`src/rtl/mem_port_arbiter_if.sv`:
```
// Bundle between the two requesters, the arbiter and the unified memory port.
// slave: arbiter view; master: requester/memory environment view.
interface mem_port_arbiter_if #(
    parameter int unsigned AW = 32,
    parameter int unsigned DW = 32
);
    logic          if_req;
    logic [AW-1:0] if_addr;
    logic [DW-1:0] if_rdata;
    logic          if_ack;

    logic          dm_req;
    logic          dm_we;
    logic [AW-1:0] dm_addr;
    logic [DW-1:0] dm_wdata;
    logic [DW-1:0] dm_rdata;
    logic          dm_ack;

    logic          mem_en;
    logic          mem_we;
    logic [AW-1:0] mem_addr;
    logic [DW-1:0] mem_wdata;
    logic [DW-1:0] mem_rdata;
    logic          mem_ready;

    logic          busy;
    logic          err;

    modport slave (
        input  if_req, if_addr, dm_req, dm_we, dm_addr, dm_wdata, mem_rdata, mem_ready,
        output if_rdata, if_ack, dm_rdata, dm_ack, mem_en, mem_we, mem_addr, mem_wdata,
               busy, err
    );

    modport master (
        output if_req, if_addr, dm_req, dm_we, dm_addr, dm_wdata, mem_rdata, mem_ready,
        input  if_rdata, if_ack, dm_rdata, dm_ack, mem_en, mem_we, mem_addr, mem_wdata,
               busy, err
    );
endinterface

```
`src/rtl/mem_port_arbiter.sv`:
```
// Round-robin arbiter sharing one memory port between instruction fetch and data memory.
// Optional ARB_TIMEOUT_EN: abort an access after TIMEOUT cycles without mem_ready (err=1).
module mem_port_arbiter #(
    parameter int unsigned AW      = 32,
    parameter int unsigned DW      = 32,
    parameter int unsigned TIMEOUT = 16
) (
    input  logic              clk,
    input  logic              rst,
    mem_port_arbiter_if.slave bus
);
    typedef enum logic [1:0] {
        IDLE = 2'd0,
        ACC  = 2'd1,
        RESP = 2'd2
    } state_e;

    if (TIMEOUT < 1) begin : g_timeout_chk
        $error("mem_port_arbiter: TIMEOUT must be at least 1");
    end

    state_e        state_q;
    logic          gnt_dm_q;
    logic          last_dm_q;
    logic          mem_en_q;
    logic          mem_we_q;
    logic          busy_q;
    logic          if_ack_q;
    logic          dm_ack_q;
    logic [AW-1:0] addr_q;
    logic [DW-1:0] wdata_q;
    logic [DW-1:0] if_rdata_q;
    logic [DW-1:0] dm_rdata_q;
    logic          gnt_dm_c;

`ifdef ARB_TIMEOUT_EN
    localparam int unsigned CW = $clog2(TIMEOUT + 1);
    logic [CW-1:0] cnt_q;
    logic          err_q;
`endif

    // DM wins when alone, or on a tie when IF was granted last
    assign gnt_dm_c = bus.dm_req & (~bus.if_req | ~last_dm_q);

    always_ff @(posedge clk) begin
        if (rst) begin
            state_q    <= IDLE;
            gnt_dm_q   <= 1'b0;
            last_dm_q  <= 1'b0;
            mem_en_q   <= 1'b0;
            mem_we_q   <= 1'b0;
            busy_q     <= 1'b0;
            if_ack_q   <= 1'b0;
            dm_ack_q   <= 1'b0;
            addr_q     <= '0;
            wdata_q    <= '0;
            if_rdata_q <= '0;
            dm_rdata_q <= '0;
`ifdef ARB_TIMEOUT_EN
            cnt_q      <= '0;
            err_q      <= 1'b0;
`endif
        end else begin
            case (state_q)
                IDLE: begin
                    if (bus.if_req | bus.dm_req) begin
                        gnt_dm_q  <= gnt_dm_c;
                        last_dm_q <= gnt_dm_c;
                        addr_q    <= gnt_dm_c ? bus.dm_addr : bus.if_addr;
                        wdata_q   <= gnt_dm_c ? bus.dm_wdata : '0;
                        mem_we_q  <= gnt_dm_c & bus.dm_we;
                        mem_en_q  <= 1'b1;
                        busy_q    <= 1'b1;
`ifdef ARB_TIMEOUT_EN
                        cnt_q     <= '0;
`endif
                        state_q   <= ACC;
                    end
                end
                ACC: begin
                    if (bus.mem_ready) begin
                        if (!mem_we_q) begin
                            if (gnt_dm_q) dm_rdata_q <= bus.mem_rdata;
                            else          if_rdata_q <= bus.mem_rdata;
                        end
                        mem_en_q <= 1'b0;
                        mem_we_q <= 1'b0;
                        if_ack_q <= ~gnt_dm_q;
                        dm_ack_q <= gnt_dm_q;
                        state_q  <= RESP;
                    end
`ifdef ARB_TIMEOUT_EN
                    // Abort leaves both rdata registers untouched
                    else if (cnt_q == CW'(TIMEOUT - 1)) begin
                        mem_en_q <= 1'b0;
                        mem_we_q <= 1'b0;
                        if_ack_q <= ~gnt_dm_q;
                        dm_ack_q <= gnt_dm_q;
                        err_q    <= 1'b1;
                        state_q  <= RESP;
                    end else begin
                        cnt_q <= cnt_q + CW'(1);
                    end
`endif
                end
                RESP: begin
                    if_ack_q <= 1'b0;
                    dm_ack_q <= 1'b0;
                    busy_q   <= 1'b0;
`ifdef ARB_TIMEOUT_EN
                    err_q    <= 1'b0;
`endif
                    state_q  <= IDLE;
                end
                default: state_q <= IDLE;
            endcase
        end
    end

    assign bus.mem_en    = mem_en_q;
    assign bus.mem_we    = mem_we_q;
    assign bus.mem_addr  = addr_q;
    assign bus.mem_wdata = wdata_q;
    assign bus.if_rdata  = if_rdata_q;
    assign bus.dm_rdata  = dm_rdata_q;
    assign bus.if_ack    = if_ack_q;
    assign bus.dm_ack    = dm_ack_q;
    assign bus.busy      = busy_q;
`ifdef ARB_TIMEOUT_EN
    assign bus.err       = err_q;
`else
    assign bus.err       = 1'b0;
`endif
endmodule

```
`src/flat_wrapper.sv`:
```
// flat-port wrapper written by rule: the top's interface ports become plain ports
module mem_port_arbiter_flat 
#(
    parameter int unsigned AW      = 32,
    parameter int unsigned DW      = 32,
    parameter int unsigned TIMEOUT = 16
)
  (clk, rst, bus_if_req, bus_if_addr, bus_dm_req, bus_dm_we, bus_dm_addr, bus_dm_wdata, bus_mem_rdata, bus_mem_ready, bus_if_rdata, bus_if_ack, bus_dm_rdata, bus_dm_ack, bus_mem_en, bus_mem_we, bus_mem_addr, bus_mem_wdata, bus_busy, bus_err);
  mem_port_arbiter_if #(.AW(AW), .DW(DW)) bus_i ();
  input  logic clk;
  input  logic rst;
  input wire logic [$bits(bus_i.if_req)-1:0] bus_if_req;
  input wire logic [$bits(bus_i.if_addr)-1:0] bus_if_addr;
  input wire logic [$bits(bus_i.dm_req)-1:0] bus_dm_req;
  input wire logic [$bits(bus_i.dm_we)-1:0] bus_dm_we;
  input wire logic [$bits(bus_i.dm_addr)-1:0] bus_dm_addr;
  input wire logic [$bits(bus_i.dm_wdata)-1:0] bus_dm_wdata;
  input wire logic [$bits(bus_i.mem_rdata)-1:0] bus_mem_rdata;
  input wire logic [$bits(bus_i.mem_ready)-1:0] bus_mem_ready;
  output wire logic [$bits(bus_i.if_rdata)-1:0] bus_if_rdata;
  output wire logic [$bits(bus_i.if_ack)-1:0] bus_if_ack;
  output wire logic [$bits(bus_i.dm_rdata)-1:0] bus_dm_rdata;
  output wire logic [$bits(bus_i.dm_ack)-1:0] bus_dm_ack;
  output wire logic [$bits(bus_i.mem_en)-1:0] bus_mem_en;
  output wire logic [$bits(bus_i.mem_we)-1:0] bus_mem_we;
  output wire logic [$bits(bus_i.mem_addr)-1:0] bus_mem_addr;
  output wire logic [$bits(bus_i.mem_wdata)-1:0] bus_mem_wdata;
  output wire logic [$bits(bus_i.busy)-1:0] bus_busy;
  output wire logic [$bits(bus_i.err)-1:0] bus_err;
  assign bus_i.if_req = bus_if_req;
  assign bus_i.if_addr = bus_if_addr;
  assign bus_i.dm_req = bus_dm_req;
  assign bus_i.dm_we = bus_dm_we;
  assign bus_i.dm_addr = bus_dm_addr;
  assign bus_i.dm_wdata = bus_dm_wdata;
  assign bus_i.mem_rdata = bus_mem_rdata;
  assign bus_i.mem_ready = bus_mem_ready;
  assign bus_if_rdata = bus_i.if_rdata;
  assign bus_if_ack = bus_i.if_ack;
  assign bus_dm_rdata = bus_i.dm_rdata;
  assign bus_dm_ack = bus_i.dm_ack;
  assign bus_mem_en = bus_i.mem_en;
  assign bus_mem_we = bus_i.mem_we;
  assign bus_mem_addr = bus_i.mem_addr;
  assign bus_mem_wdata = bus_i.mem_wdata;
  assign bus_busy = bus_i.busy;
  assign bus_err = bus_i.err;
  mem_port_arbiter #(.AW(AW), .DW(DW), .TIMEOUT(TIMEOUT)) u_core (.clk(clk), .rst(rst), .bus(bus_i));
endmodule
```
`config.mk`:
```
export PLATFORM = ihp-sg13g2
export DESIGN_NAME = mem_port_arbiter_flat
export DESIGN_NICKNAME = d
export VERILOG_FILES = /design/src/rtl/mem_port_arbiter_if.sv /design/src/rtl/mem_port_arbiter.sv /design/src/flat_wrapper.sv
export SDC_FILE = /design/constraint.sdc
export NUM_CORES = 1
export LEC_CHECK = 0
export BUFFER_PORTS_ARGS = -buffer_cell sg13g2_buf_2
export CAP_MARGIN = 20
export CORE_MARGIN = 30
export CORE_UTILIZATION = 51
export CTS_BUF_LIST = sg13g2_buf_4 sg13g2_buf_8 sg13g2_buf_16
export CTS_CLUSTER_SIZE = 6
export DETAILED_ROUTE_END_ITERATION = 8
export PLACE_DENSITY = 0.82
export SYNTH_ARGS = -nofsm -noshare
export SYNTH_HDL_FRONTEND = slang
export SYNTH_SLANG_ARGS = --single-unit
```
`constraint.sdc`:
```
create_clock -name clk -period 1.55 [get_ports clk]
set_clock_uncertainty 0.15 [all_clocks]
set_input_delay 0.155 -clock clk [delete_from_list [all_inputs] [get_ports clk]]
set_output_delay 0.155 -clock clk [all_outputs]
set_load 0.03 [all_outputs]
```
; ---- Yosys cells after proc, flatten, opt, wreduce, memory -nomap -nowiden
; Index checks and enable logic that the tools add are counted.
[totals]
reg_bits = 136
inputBits = 134
output_inout_bits = 134
word_cells = 48
[op_classes]
eq_ne = 4
mux = 15
bitwise_logic = 7
n_reduce_logical = 11
[op_table]
columns = operator, n
row1 = two-way mux 32 bit, 2
row2 = one-hot mux 1 bit (2 select lines), 5
row3 = AND reduction 2 bit, 4
row4 = AND reduction 4 bit, 2
row5 = nonzero test 2 bit, 3
row6 = two-way mux 1 bit, 5
row7 = two-way mux 2 bit, 2
row8 = one-hot mux 2 bit (2 select lines), 1
row9 = NOT 1 bit, 3
row10 = AND reduction 3 bit, 1
row11 = bitwise AND 1 bit, 2
row12 = == test 2 x 1 -> 1 bit (second input constant), 1
row13 = == test 2 bit (second input constant), 1
row14 = zero test 2 bit, 1
row15 = inequality test 2 x 1 -> 1 bit (second input constant), 1
row16 = inequality test 2 bit (second input constant), 1
row17 = OR 1 bit, 2

; ---- Longest topological paths before layout
; Gate-level depths: netlist (run 1).
[logic_depth]
word_depth = 6
mapped_depth = 7
mapped_depth_nobuf = 3

; ---- Least setup slack after synthesis (run 1)
; No wires, ideal clock.
[synth_timing]
kind = register to register
startpoint = register u_core.state_q[1]
endpoint = register u_core.if_rdata_q[10] (netlist: u_core.bus.if_rdata[10])
setup_time_ns = 0.122
arrival_ns = 0.948
t_required_ns = 1.278
path_slack_ns = 0.330
stages_incl_launch_ff = 7
path_buffers = 3
period_less_slack_ns = 1.220
cell_sequence = dfrbpq_1 > buf_8 > nand3b_1 > buf_4 > nor3_2 > buf_8 > mux2_1
[synth_between]
elab_chain_len = 2
[synth_rtl]
columns = element, line
row1 = from (decl), mem_port_arbiter.sv:22  ; state_e state_q;
row2 = from (signal assigned), mem_port_arbiter.sv:47  ; state_q <= IDLE;
row3 = from (signal assigned), mem_port_arbiter.sv:77  ; state_q <= ACC;
row4 = from (signal assigned), mem_port_arbiter.sv:90  ; state_q <= RESP;
row5 = == test 2 x 1 -> 1 bit, mem_port_arbiter.sv:64  ; case (state_q)
row6 = AND reduction 4 bit (no line), -
row7 = to (signal assigned), mem_port_arbiter.sv:84  ; else if_rdata_q <= bus.mem_rdata;
row8 = to (decl), mem_port_arbiter.sv:32  ; logic [DW-1:0] if_rdata_q;
; No other way between the ends.
; A chain may end at the register's enable or synchronous reset.

; ---- Worst setup path in the final report (run 1)
[layout_timing]
startpoint = register u_core.state_q[1]
endpoint = register u_core.wdata_q[26] (netlist: u_core.bus.mem_wdata[26])
[layout_between]
elab_chain_len = 2
[layout_rtl]
columns = element, line
row1 = zero test 2 bit, mem_port_arbiter.sv:64
row2 = AND reduction 2 bit (no line), -
row3 = to (signal assigned), mem_port_arbiter.sv:70  ; wdata_q <= gnt_dm_c ? bus.dm_wdata : '0;
row4 = to (decl), mem_port_arbiter.sv:31  ; logic [DW-1:0] wdata_q;
; No other way between the ends.

==> key figures, run 1 <==
Logic synthesis
  – Synth Instances: 665
  – #FFs+latches synth: 136
  – Syn avg cell area: 18.4 µm²
  – Mapped cell area: 12,200 µm²
  – Yosys warning total: 1
  – Netlist cell types: 29
  – Ys flop type: dfrbpq_1
  – Seq/Total Area, Yosys: 0.544

Clock network
  – Worst-path clk slew: 30 ps
  – CTS root buffer: buf_8
  – CTS buffer count: 49
  – TritonCTS clock tree: done
  – Clk buf depth: 3
  – Clock latency at the later pin of the worst-skew pair: 360 ps
  – Clk sink count: 136
  – H-tree levels: 5

Floorplanning
  – Height of the die: 215 µm
  – Std cell rows: 40
  – Initial Utilization: 0.524
  – Die area: 46,200 µm²
  – Die width: 215 µm
  – CORE AREA: 23,400 µm²
  – TAP cells: 0
  – I/O pins: 268

Placement
  – Post-DP HPWL: 27.6 mm
  – IO Port Bufs: 266
  – Gpl congestion: 0.591

Detailed routing
  – Final WL: 43.2 mm
  – Metal4 WL: 4.20 mm
  – Iter 0 DRT Violations: 810
  – Via count: 7,667
  – TritonRoute pass-1 iters: 5
  – Residual DRC: 0
  – Post-DRT Antenna Nets: 0
  – DR WL/cell: 33.7 µm
  – Metal3 Wirelength: 16.1 mm
  – Vias per inst: 5.97
  – WL Metal2: 22.9 mm

Setup path
  – Max incr delay on CP: 220 ps
  – Crit-path most repeated cell: buf_1
  – CP Capture Type: register
  – Critical Path Fanout Max: 8
  – Critical Path RT: 1620 ps
  – Crit path kind: reg2reg
  – Top delay family on crit path: buffers and inverters
  – Slowest-stage cell, CP: dfrbpq_1
  – Startpoint Class: register
  – Crit path cell chain: nor2_1 -> buf_1 -> buf_2 -> buf_1 -> nand4_1 -> o21ai_1
  – Worst path arrival time: 1530 ps
  – CP Buf/Inv Count: 3

STA
  – Crit share post-route: 0.942
  – Setup TNS Final: 0 ps
  – Slew @ Worst Pin: 254 ps
  – RSZ-0062 raised after global routing: false
  – Slew margin rel.: 0.899
  – Final setup viols: 0
  – Max Clock Freq: 0.685 GHz
  – Max-fanout violation count: 1
  – Minimum clock period after layout: 1460 ps
  – Slew Viols, Final: 0
  – Hold Fails Final Rpt: 0

Layout
  – Number of fill cells in the layout: 757
  – Nets@finish: 1,412
  – Diode count: 0
  – Share of layout cells above drive strength 1: 0.259
  – Fin util: 0.831
  – P&R area growth vs syn: 58.5%

Global routing
  – Vias in the first global route: 7,483
  – First-pass GRT wire length: 60.6 mm
  – Total GRT Usage: 0.121
  – Pin count of the biggest net entering global routing: 17
  – Initial antenna violation count: 0
  – Gr ovfl total: 0

Power
  – Leak: 450 nW
  – Peak supply drop: 0.00966 V
  – Tot Pwr: 10.9 mW
  – Pwr per Cell Area: 561 nW/µm²

Run
  – Max-cap viol count: 0

Worst hold path
  – Hold WC Path Type: in2reg

Status
  – Violated checks: max-fanout violations
  – Status: finished, violations left
[path summary, 6_finish.rpt]
check	to	slack (ps)	from	depth (start not counted)
min	u_core.bus.mem_addr[26]$_SDFFE_PP0P_	40	bus_dm_addr[26]	4
max reg2reg	u_core.bus.mem_wdata[26]$_SDFFE_PP0P_	90	u_core.state_q[1]$_SDFFE_PP0P_	6
max	u_core.bus.mem_wdata[26]$_SDFFE_PP0P_	90	u_core.state_q[1]$_SDFFE_PP0P_	6
min reg2reg	u_core.bus.mem_wdata[0]$_SDFFE_PP0P_	150	u_core.bus.mem_wdata[0]$_SDFFE_PP0P_	2
[cells in the mapped netlist (all sizes together), types with 3 or more instances]
master / instances / area [µm²]
dfrbpq: 136 / 6660
nor2b: 98 / 889
buf: 71 / 668
inv: 70 / 383
a221oi: 66 / 958
o21ai: 66 / 599
mux2: 64 / 1160
and2: 33 / 299
nand4: 33 / 359
a21oi: 5 / 50.8
nand2: 4 / 29.0
nand2b: 4 / 36.3
nand3: 3 / 27.2
nor2: 3 / 21.8
[cells by family (layout without fill, tap and decap cells)]
kind of cell           count (synthesis)  count (layout)  synth area share
AND/OR/NAND/NOR                      183             183             0.141
buffers and inverters                141             625            0.0858
AO/OA/AOI/OAI                        139             139             0.133
flip-flops                           136             136             0.544
multiplexers                          64              64            0.0951
other                                  2             137           0.00119
[layout make-up]
class | instances | area [µm²] | share of cell area
clock buffers | 49 | 1500 | 0.0775
clock inverters | 8 | 43.5 | 0.00224
inverters | 70 | 383 | 0.0197
multi-input cells | 386 | 4520 | 0.233
flip-flops and latches | 136 | 6660 | 0.343
tie cells | 137 | 994 | 0.0512
repair buffers | 498 | 5300 | 0.273
[through the flow]
stage	hold slack (ps)	instance area, µm²	setup slack, ps	instances
floorplan	110	13200	330	800
global placement	137	15800	179	1099
detailed placement	139	15800	150	1099
CTS	2.57	19400	156	1284
global route	27.8	19400	7.01	1284
finish	37.0	19400	90.5	1284
[power breakdown]
group / switching (mW) / internal (mW)
combinational: 0.762 / 0.608
clock: 1.35 / 3.07
sequential: 0.0824 / 5.02
[state kept, by name, summed over array words and instances, names as in the netlist]
register              count
u_core.bus.busy           1
u_core.bus.dm_ack         1
u_core.bus.dm_rdata      32
u_core.bus.if_ack         1
u_core.bus.if_rdata      32
u_core.bus.mem_addr      32
u_core.bus.mem_en         1
u_core.bus.mem_wdata     32
u_core.bus.mem_we         1
u_core.gnt_dm_q           1
u_core.state_q            2
[cells in the final DEF, fill, tap and decap left out, types with 4 or more instances in the layout]
cell type,instances
dlygate4sd3_1,128
nand4_1,33
dfrbpq_1,136
nor2b_1,98
buf_16,16
and2_1,33
mux2_1,62
a221oi_1,66
a21oi_1,4
buf_2,274
buf_8,34
tiehi,136
o21ai_1,66
buf_1,93
nand2_1,4
nand2b_1,4
inv_1,77
[per-layer routing]
layer,track usage,up-vias,part of all wire
Metal4,0.0229,4,0.097
Metal1,-,3521,-
Metal3,0.156,462,0.37
Metal2,0.328,3680,0.53
Metal5,0,-,0.0012
[worst register-to-register path, stage by stage, from the launching register on]
cell and delay [ps]:
dfrbpq_1 220, nor2_1 130, buf_1 190, buf_2 170, buf_1 180, nand4_1 190
o21ai_1 90
[what timing repair did]
action,4_1_cts,5_1_grt
setup buffers,0,0
endpoints found under the hold margin,134,0
gates resized for setup,0,0
hold buffers,128,0
Note: power is estimated with default switching activity, not from simulation.
==> run 2: changes to the inputs <==
--- a/config.mk
+++ b/config.mk
@@ -12,7 +12,7 @@
 export CTS_BUF_LIST = sg13g2_buf_4 sg13g2_buf_8 sg13g2_buf_16
 export CTS_CLUSTER_SIZE = 6
 export DETAILED_ROUTE_END_ITERATION = 8
-export PLACE_DENSITY = 0.82
+export PLACE_DENSITY = 0.88
 export SYNTH_ARGS = -nofsm -noshare
 export SYNTH_HDL_FRONTEND = slang
 export SYNTH_SLANG_ARGS = --single-unit
==> run 2 against run 1 <==
The run still ends with max-fanout violations unresolved; cell count decreased by 0.23%; die area unchanged; clock power about the same; critical path depth unchanged; count of clock-buffer cells in the layout unchanged; register-to-register slack got worse by 50 ps; maximum frequency decreased by 3.5%; via count decreased by 2.9%; setup slack got worse by 53 ps; worst hold slack got worse by 25 ps; largest cell class unchanged.
==> key figures, run 2 (synthesis results as in run 1) <==
Status
  – Status: finished, violations left
  – Violated checks: max-fanout violations

Global routing
  – Pin count of the biggest net entering global routing: 17
  – Gr ovfl total: 0
  – Vias in the first global route: 7,374
  – Initial antenna violation count: 0
  – First-pass GRT wire length: 60.5 mm
  – Total GRT Usage: 0.121

Placement
  – Placed cell areas: 15,800 µm²
  – Gpl congestion: 0.583
  – IO Port Bufs: 266
  – Post-DP HPWL: 27.3 mm
  – Worst slack at placement: 223 ps

STA
  – Setup TNS Final: 0 ps
  – Minimum clock period after layout: 1510 ps
  – Slew @ Worst Pin: 249 ps
  – Final setup viols: 0
  – Hold Fails Final Rpt: 0
  – Slew margin rel.: 0.901
  – Max-fanout violation count: 1
  – Slew Viols, Final: 0
  – Crit share post-route: 0.976
  – Final worst setup slack: 37.4 ps
  – Max Clock Freq: 0.661 GHz

Detailed routing
  – Via count: 7,447
  – Final WL: 43.1 mm
  – DR WL/cell: 33.7 µm
  – Metal4 WL: 3.88 mm
  – Post-DRT Antenna Nets: 0
  – TritonRoute pass-1 iters: 4
  – Vias per inst: 5.81
  – WL Metal2: 23.1 mm
  – Residual DRC: 0
  – Iter 0 DRT Violations: 655
  – Metal3 Wirelength: 16.2 mm

Floorplanning
  – Initial Utilization: 0.524
  – I/O pins: 268
  – Die area: 46,200 µm²
  – CORE AREA: 23,400 µm²
  – Die width: 215 µm
  – Height of the die: 215 µm
  – TAP cells: 0
  – Std cell rows: 40

Clock network
  – CTS root buffer: buf_8
  – Clock latency at the later pin of the worst-skew pair: 360 ps
  – Clk buf depth: 3
  – Clk sink count: 136
  – TritonCTS clock tree: done
  – H-tree levels: 5
  – CTS buffer count: 49
  – Worst-path clk slew: 20 ps

Setup path
  – CP Capture Type: register
  – Worst reg2reg startpoint: u_core.state_q[1]$_SDFFE_PP0P_
  – Critical Path Fanout Max: 8
  – Worst path arrival time: 1610 ps
  – Worst Setup SP: u_core.state_q[1]$_SDFFE_PP0P_
  – Startpoint Class: register
  – Crit path cell chain: nor2_2 -> buf_4 -> buf_1 -> nand4_1 -> o21ai_1 -> dlygate4sd3_1
  – Critical Path RT: 1640 ps
  – Slowest-stage cell, CP: dlygate4sd3_1
  – Crit path kind: reg2reg
  – Max incr delay on CP: 400 ps

Worst hold path
  – Hold WC Path Type: in2reg
  – Min-delay src: bus_dm_addr[1]

Power
  – Peak supply drop: 0.00738 V
  – Pwr per Cell Area: 561 nW/µm²
  – Leak: 451 nW

Layout
  – Fin util: 0.832
  – P&R area growth vs syn: 58.7%
  – Nets@finish: 1,409
  – Number of fill cells in the layout: 738
  – Share of layout cells above drive strength 1: 0.264
  – Most frequent cells in the layout: 274 x buf_2, 136 x dfrbpq_1, 136 x tiehi
  – Diode count: 0
  – Most common cell after layout, fill and taps aside: buf_2
  – Fin area: 19,400 µm²

Run
  – Max-cap viol count: 0
==> run 2: cell count changes in the layout (fill, tap and decap cells not counted) <==
| cell | change |
|---|---|
| buf_1 | -7 |
| buf_4 | +2 |
| buf_8 | +2 |
| nor2_1 | -1 |
| nor2_2 | +1 |
==> run 2: area by class of cell <==
class                      count  area [µm²]  share of cell area
clock buffer                  49        1500              0.0774
clock inverter                 8        43.5             0.00224
inverter                      70         383              0.0197
multi-input combinational    386        4530               0.233
sequential                   136        6660               0.343
tie                          137         994              0.0511
timing repair buffer         495        5330               0.274
==> run 2: stage by stage <==
stage,hold WS [ps],power [mW],std cells
after floorplan,110,5.78,800
after global placement,136,6.19,1093
after detailed placement,140,6.21,1093
after CTS,0.377,10.8,1278
after global routing,10.2,11.2,1281
final,12.4,10.9,1281
==> run 2: final timing paths <==
| path | cells past startpoint | end | slack, ps |
|---|---|---|---|
| worst max-delay path | 6 | u_core.bus.mem_wdata[30]$_SDFFE_PP0P_ | 40 |
| worst max register to register | 6 | u_core.bus.mem_wdata[30]$_SDFFE_PP0P_ | 40 |
| worst min register to register | 2 | u_core.bus.mem_wdata[10]$_SDFFE_PP0P_ | 150 |
| worst min-delay path | 4 | u_core.bus.mem_addr[1]$_SDFFE_PP0P_ | 10 |
==> run 2: power breakdown <==
| part | switching, mW | internal [mW] |
|---|---|---|
| clock | 1.34 | 3.07 |
| combinational | 0.763 | 0.618 |
| sequential | 0.0821 | 5.02 |
==> run 2: what timing repair did <==
item	CTS	global route
resized for setup	0	3
hold endpoints to repair	134	0
hold buffers	128	0
setup buffers	0	3
endpoints found under the setup margin	0	2
==> run 2: routing by layer <==
layer	vias to the layer above	part of all wire	global-route usage
Metal4	6	0.090	0.0239
Metal3	401	0.38	0.155
Metal5	-	0.00023	0
Metal1	3521	-	-
Metal2	3519	0.53	0.325
==> run 2: critical path: cells and delay by family, from the launching register on <==
| family | cells | cell delay, ps |
|---|---|---|
| AND/OR/NAND/NOR | 2 | 260 |
| flip-flops | 1 | 230 |
| buffers and inverters | 3 | 660 |
| AO/OA/AOI/OAI | 1 | 80 |
==> run 3: changes to the inputs <==
--- a/config.mk
+++ b/config.mk
@@ -9,7 +9,7 @@
 export CAP_MARGIN = 20
 export CORE_MARGIN = 30
 export CORE_UTILIZATION = 51
-export CTS_BUF_LIST = sg13g2_buf_4 sg13g2_buf_8 sg13g2_buf_16
+export CTS_BUF_LIST = sg13g2_buf_16
 export CTS_CLUSTER_SIZE = 6
 export DETAILED_ROUTE_END_ITERATION = 8
 export PLACE_DENSITY = 0.88
==> run 3 against run 2 <==
Critical endpoint is now u_core.bus.dm_rdata[19]$_SDFFE_PP0P_; highest routed layer unchanged; setup slack better by 46 ps; largest cell class unchanged; register-to-register slack gained 140 ps; cell count decreased by 2.7%; combinational power shrank 5%; the flow still finishes with violations (max-fanout violations); maximum frequency rose by 3.2%.
==> key figures, run 3 (synthesis results as in run 1) <==
Status
  – Status: finished, violations left
  – Violated checks: max-fanout violations

Run
  – Max-cap viol count: 0

STA
  – Slew margin rel.: 0.898
  – Max Clock Freq: 0.682 GHz
  – Crit share post-route: 0.946
  – Slew @ Worst Pin: 256 ps
  – Hold Fails Final Rpt: 0
  – Final setup viols: 0
  – RSZ-0062 raised after global routing: false
  – Slew Viols, Final: 0
  – Setup TNS Final: 0 ps
  – Minimum clock period after layout: 1470 ps
  – Max-fanout violation count: 1

Floorplanning
  – I/O pins: 268
  – Die width: 215 µm
  – TAP cells: 0
  – Initial Utilization: 0.524
  – Std cell rows: 40
  – Die area: 46,200 µm²
  – Height of the die: 215 µm
  – CORE AREA: 23,400 µm²

Worst hold path
  – Hold WC Path Type: in2reg
  – Worst Hold Depth: 3
  – Worst hold path endpoint: u_core.bus.dm_rdata[29]$_SDFFE_PP0P_
  – Min-delay src: bus_mem_rdata[29]

Placement
  – IO Port Bufs: 266
  – Gpl congestion: 0.583
  – DP Cell Count: 1,093
  – Post-DP HPWL: 27.3 mm

Setup path
  – Critical Path Fanout Max: 8
  – Max incr delay on CP: 370 ps
  – Crit path kind: in2reg
  – Top delay family on crit path: buffers and inverters
  – Worst path arrival time: 1470 ps
  – R2r worst-path depth: 5
  – Slowest-stage cell, CP: dlygate4sd3_1
  – Crit path cell chain: dlygate4sd3_1 -> buf_2 -> nand3b_1 -> or3_2 -> buf_1 -> mux2_1
  – Critical Path RT: 1560 ps
  – Crit. path cell count: 6
  – CP Capture Type: register
  – R2R Setup Slk: 180 ps
  – CP Buf/Inv Count: 3
  – Worst reg2reg startpoint: u_core.state_q[1]$_SDFFE_PP0P_
  – Worst reg2reg endpoint: u_core.bus.mem_addr[10]$_SDFFE_PP0P_
  – Startpoint Class: input port

Layout
  – Most common cell after layout, fill and taps aside: buf_2
  – Diode count: 0
  – Most frequent cells in the layout: 274 x buf_2, 136 x dfrbpq_1, 136 x tiehi
  – Share of layout cells above drive strength 1: 0.269
  – Nets@finish: 1,375
  – P&R area growth vs syn: 60.2%
  – Post-Layout Cell Count: 1,247

Detailed routing
  – Metal3 Wirelength: 15.6 mm
  – WL Metal2: 22.2 mm
  – Vias per inst: 5.80
  – Post-DRT Antenna Nets: 0
  – Final WL: 41.1 mm
  – DR WL/cell: 32.9 µm
  – Via count: 7,233
  – Metal4 WL: 3.16 mm
  – Iter 0 DRT Violations: 750
  – TritonRoute pass-1 iters: 4
  – Residual DRC: 0
  – Max layer used: Metal5

Clock network
  – CTS buffer count: 49
  – H-tree levels: 5
  – Clk sink count: 136
  – Worst-path clk slew: 20 ps
  – CTS root buffer: buf_16
  – Post-cts repair resize count: 0
  – Clk buf depth: 3
  – Clock latency at the later pin of the worst-skew pair: 280 ps
  – TritonCTS clock tree: done

Power
  – Sequential power share: 0.404
  – Leak: 449 nW
  – Pwr per Cell Area: 644 nW/µm²
  – Net Sw Power: 2.45 mW
  – Comb power frac: 0.104
  – Clock power frac: 0.492
  – Sw Ratio: 0.194
  – Peak supply drop: 0.00832 V
  – Cell internal pwr: 10.2 mW
  – Tot Pwr: 12.6 mW

Global routing
  – Total GRT Usage: 0.115
  – Gr ovfl total: 0
  – Vias in the first global route: 7,100
  – Pin count of the biggest net entering global routing: 17
  – Initial antenna violation count: 0
  – First-pass GRT wire length: 57.7 mm
run 3: cell count changes in the layout (fill, tap and decap cells not counted):
| cell | delta |
|---|---|
| buf_16 | +33 |
| buf_8 | -33 |
| dlygate4sd3_1 | -31 |
| buf_1 | -2 |
| buf_4 | -1 |
| nor2_1 | +1 |
| nor2_2 | -1 |
run 3: area by class of cell:
class,instances,area [µm²]
clock buffers,49,2220
repair buffers,461,4790
fillers,740,3750
multi-input cells,386,4520
tie cells,137,994
inverters,70,383
flip-flops and latches,136,6660
clock inverters,8,43.5
run 3: per-layer routing:
metal | global-route usage | vias up
Metal5 | 0 | -
Metal4 | 0.0151 | 6
Metal3 | 0.153 | 381
Metal2 | 0.311 | 3407
Metal1 | - | 3439
run 3: what timing repair did:
| item | in CTS | in global routing |
|---|---|---|
| setup buffers | 0 | 0 |
| endpoints found under the hold margin | 126 | 0 |
| hold buffers | 97 | 0 |
run 3: power groups by stage:
stage	Combinational, mW	Clock, mW	Sequential, mW
6_report	1.31	6.22	5.11
5_1_grt	1.39	6.41	5.12
4_1_cts	1.26	6.17	5.10
3_5_place_dp	1.09	0	5.12
3_3_place_gp	1.07	0	5.12
2_1_floorplan	0.488	0	5.29
run 3: tightest hold or removal path, stage by stage:
cell and delay (ps):
buf_2 70, nor2b_1 80, mux2_1 110
run 3: through the flow:
stage	setup slack, ps	instance area [µm²]	hold slack (ps)	utilization
5_1_grt	33.0	19600	22.0	0.840
6_report	83.6	19600	27.4	0.840
3_5_place_dp	223	15800	140	0.675
3_3_place_gp	260	15800	136	0.675
2_1_floorplan	330	13200	110	-
4_1_cts	127	19600	14.6	0.840
run 3: worst max-delay path by stage:
stage	start	endpoint	slack, ps
floorplan	u_core.state_q[1]$_SDFFE_PP0P_	u_core.bus.if_rdata[10]$_SDFFE_PP0P_	330
global placement	bus_mem_ready	u_core.bus.dm_rdata[14]$_SDFFE_PP0P_	260
finish	bus_mem_ready	u_core.bus.dm_rdata[19]$_SDFFE_PP0P_	80
CTS	bus_mem_ready	u_core.bus.dm_rdata[26]$_SDFFE_PP0P_	130
global route	bus_mem_ready	u_core.bus.dm_rdata[19]$_SDFFE_PP0P_	30
detailed placement	bus_mem_ready	u_core.bus.dm_rdata[26]$_SDFFE_PP0P_	220
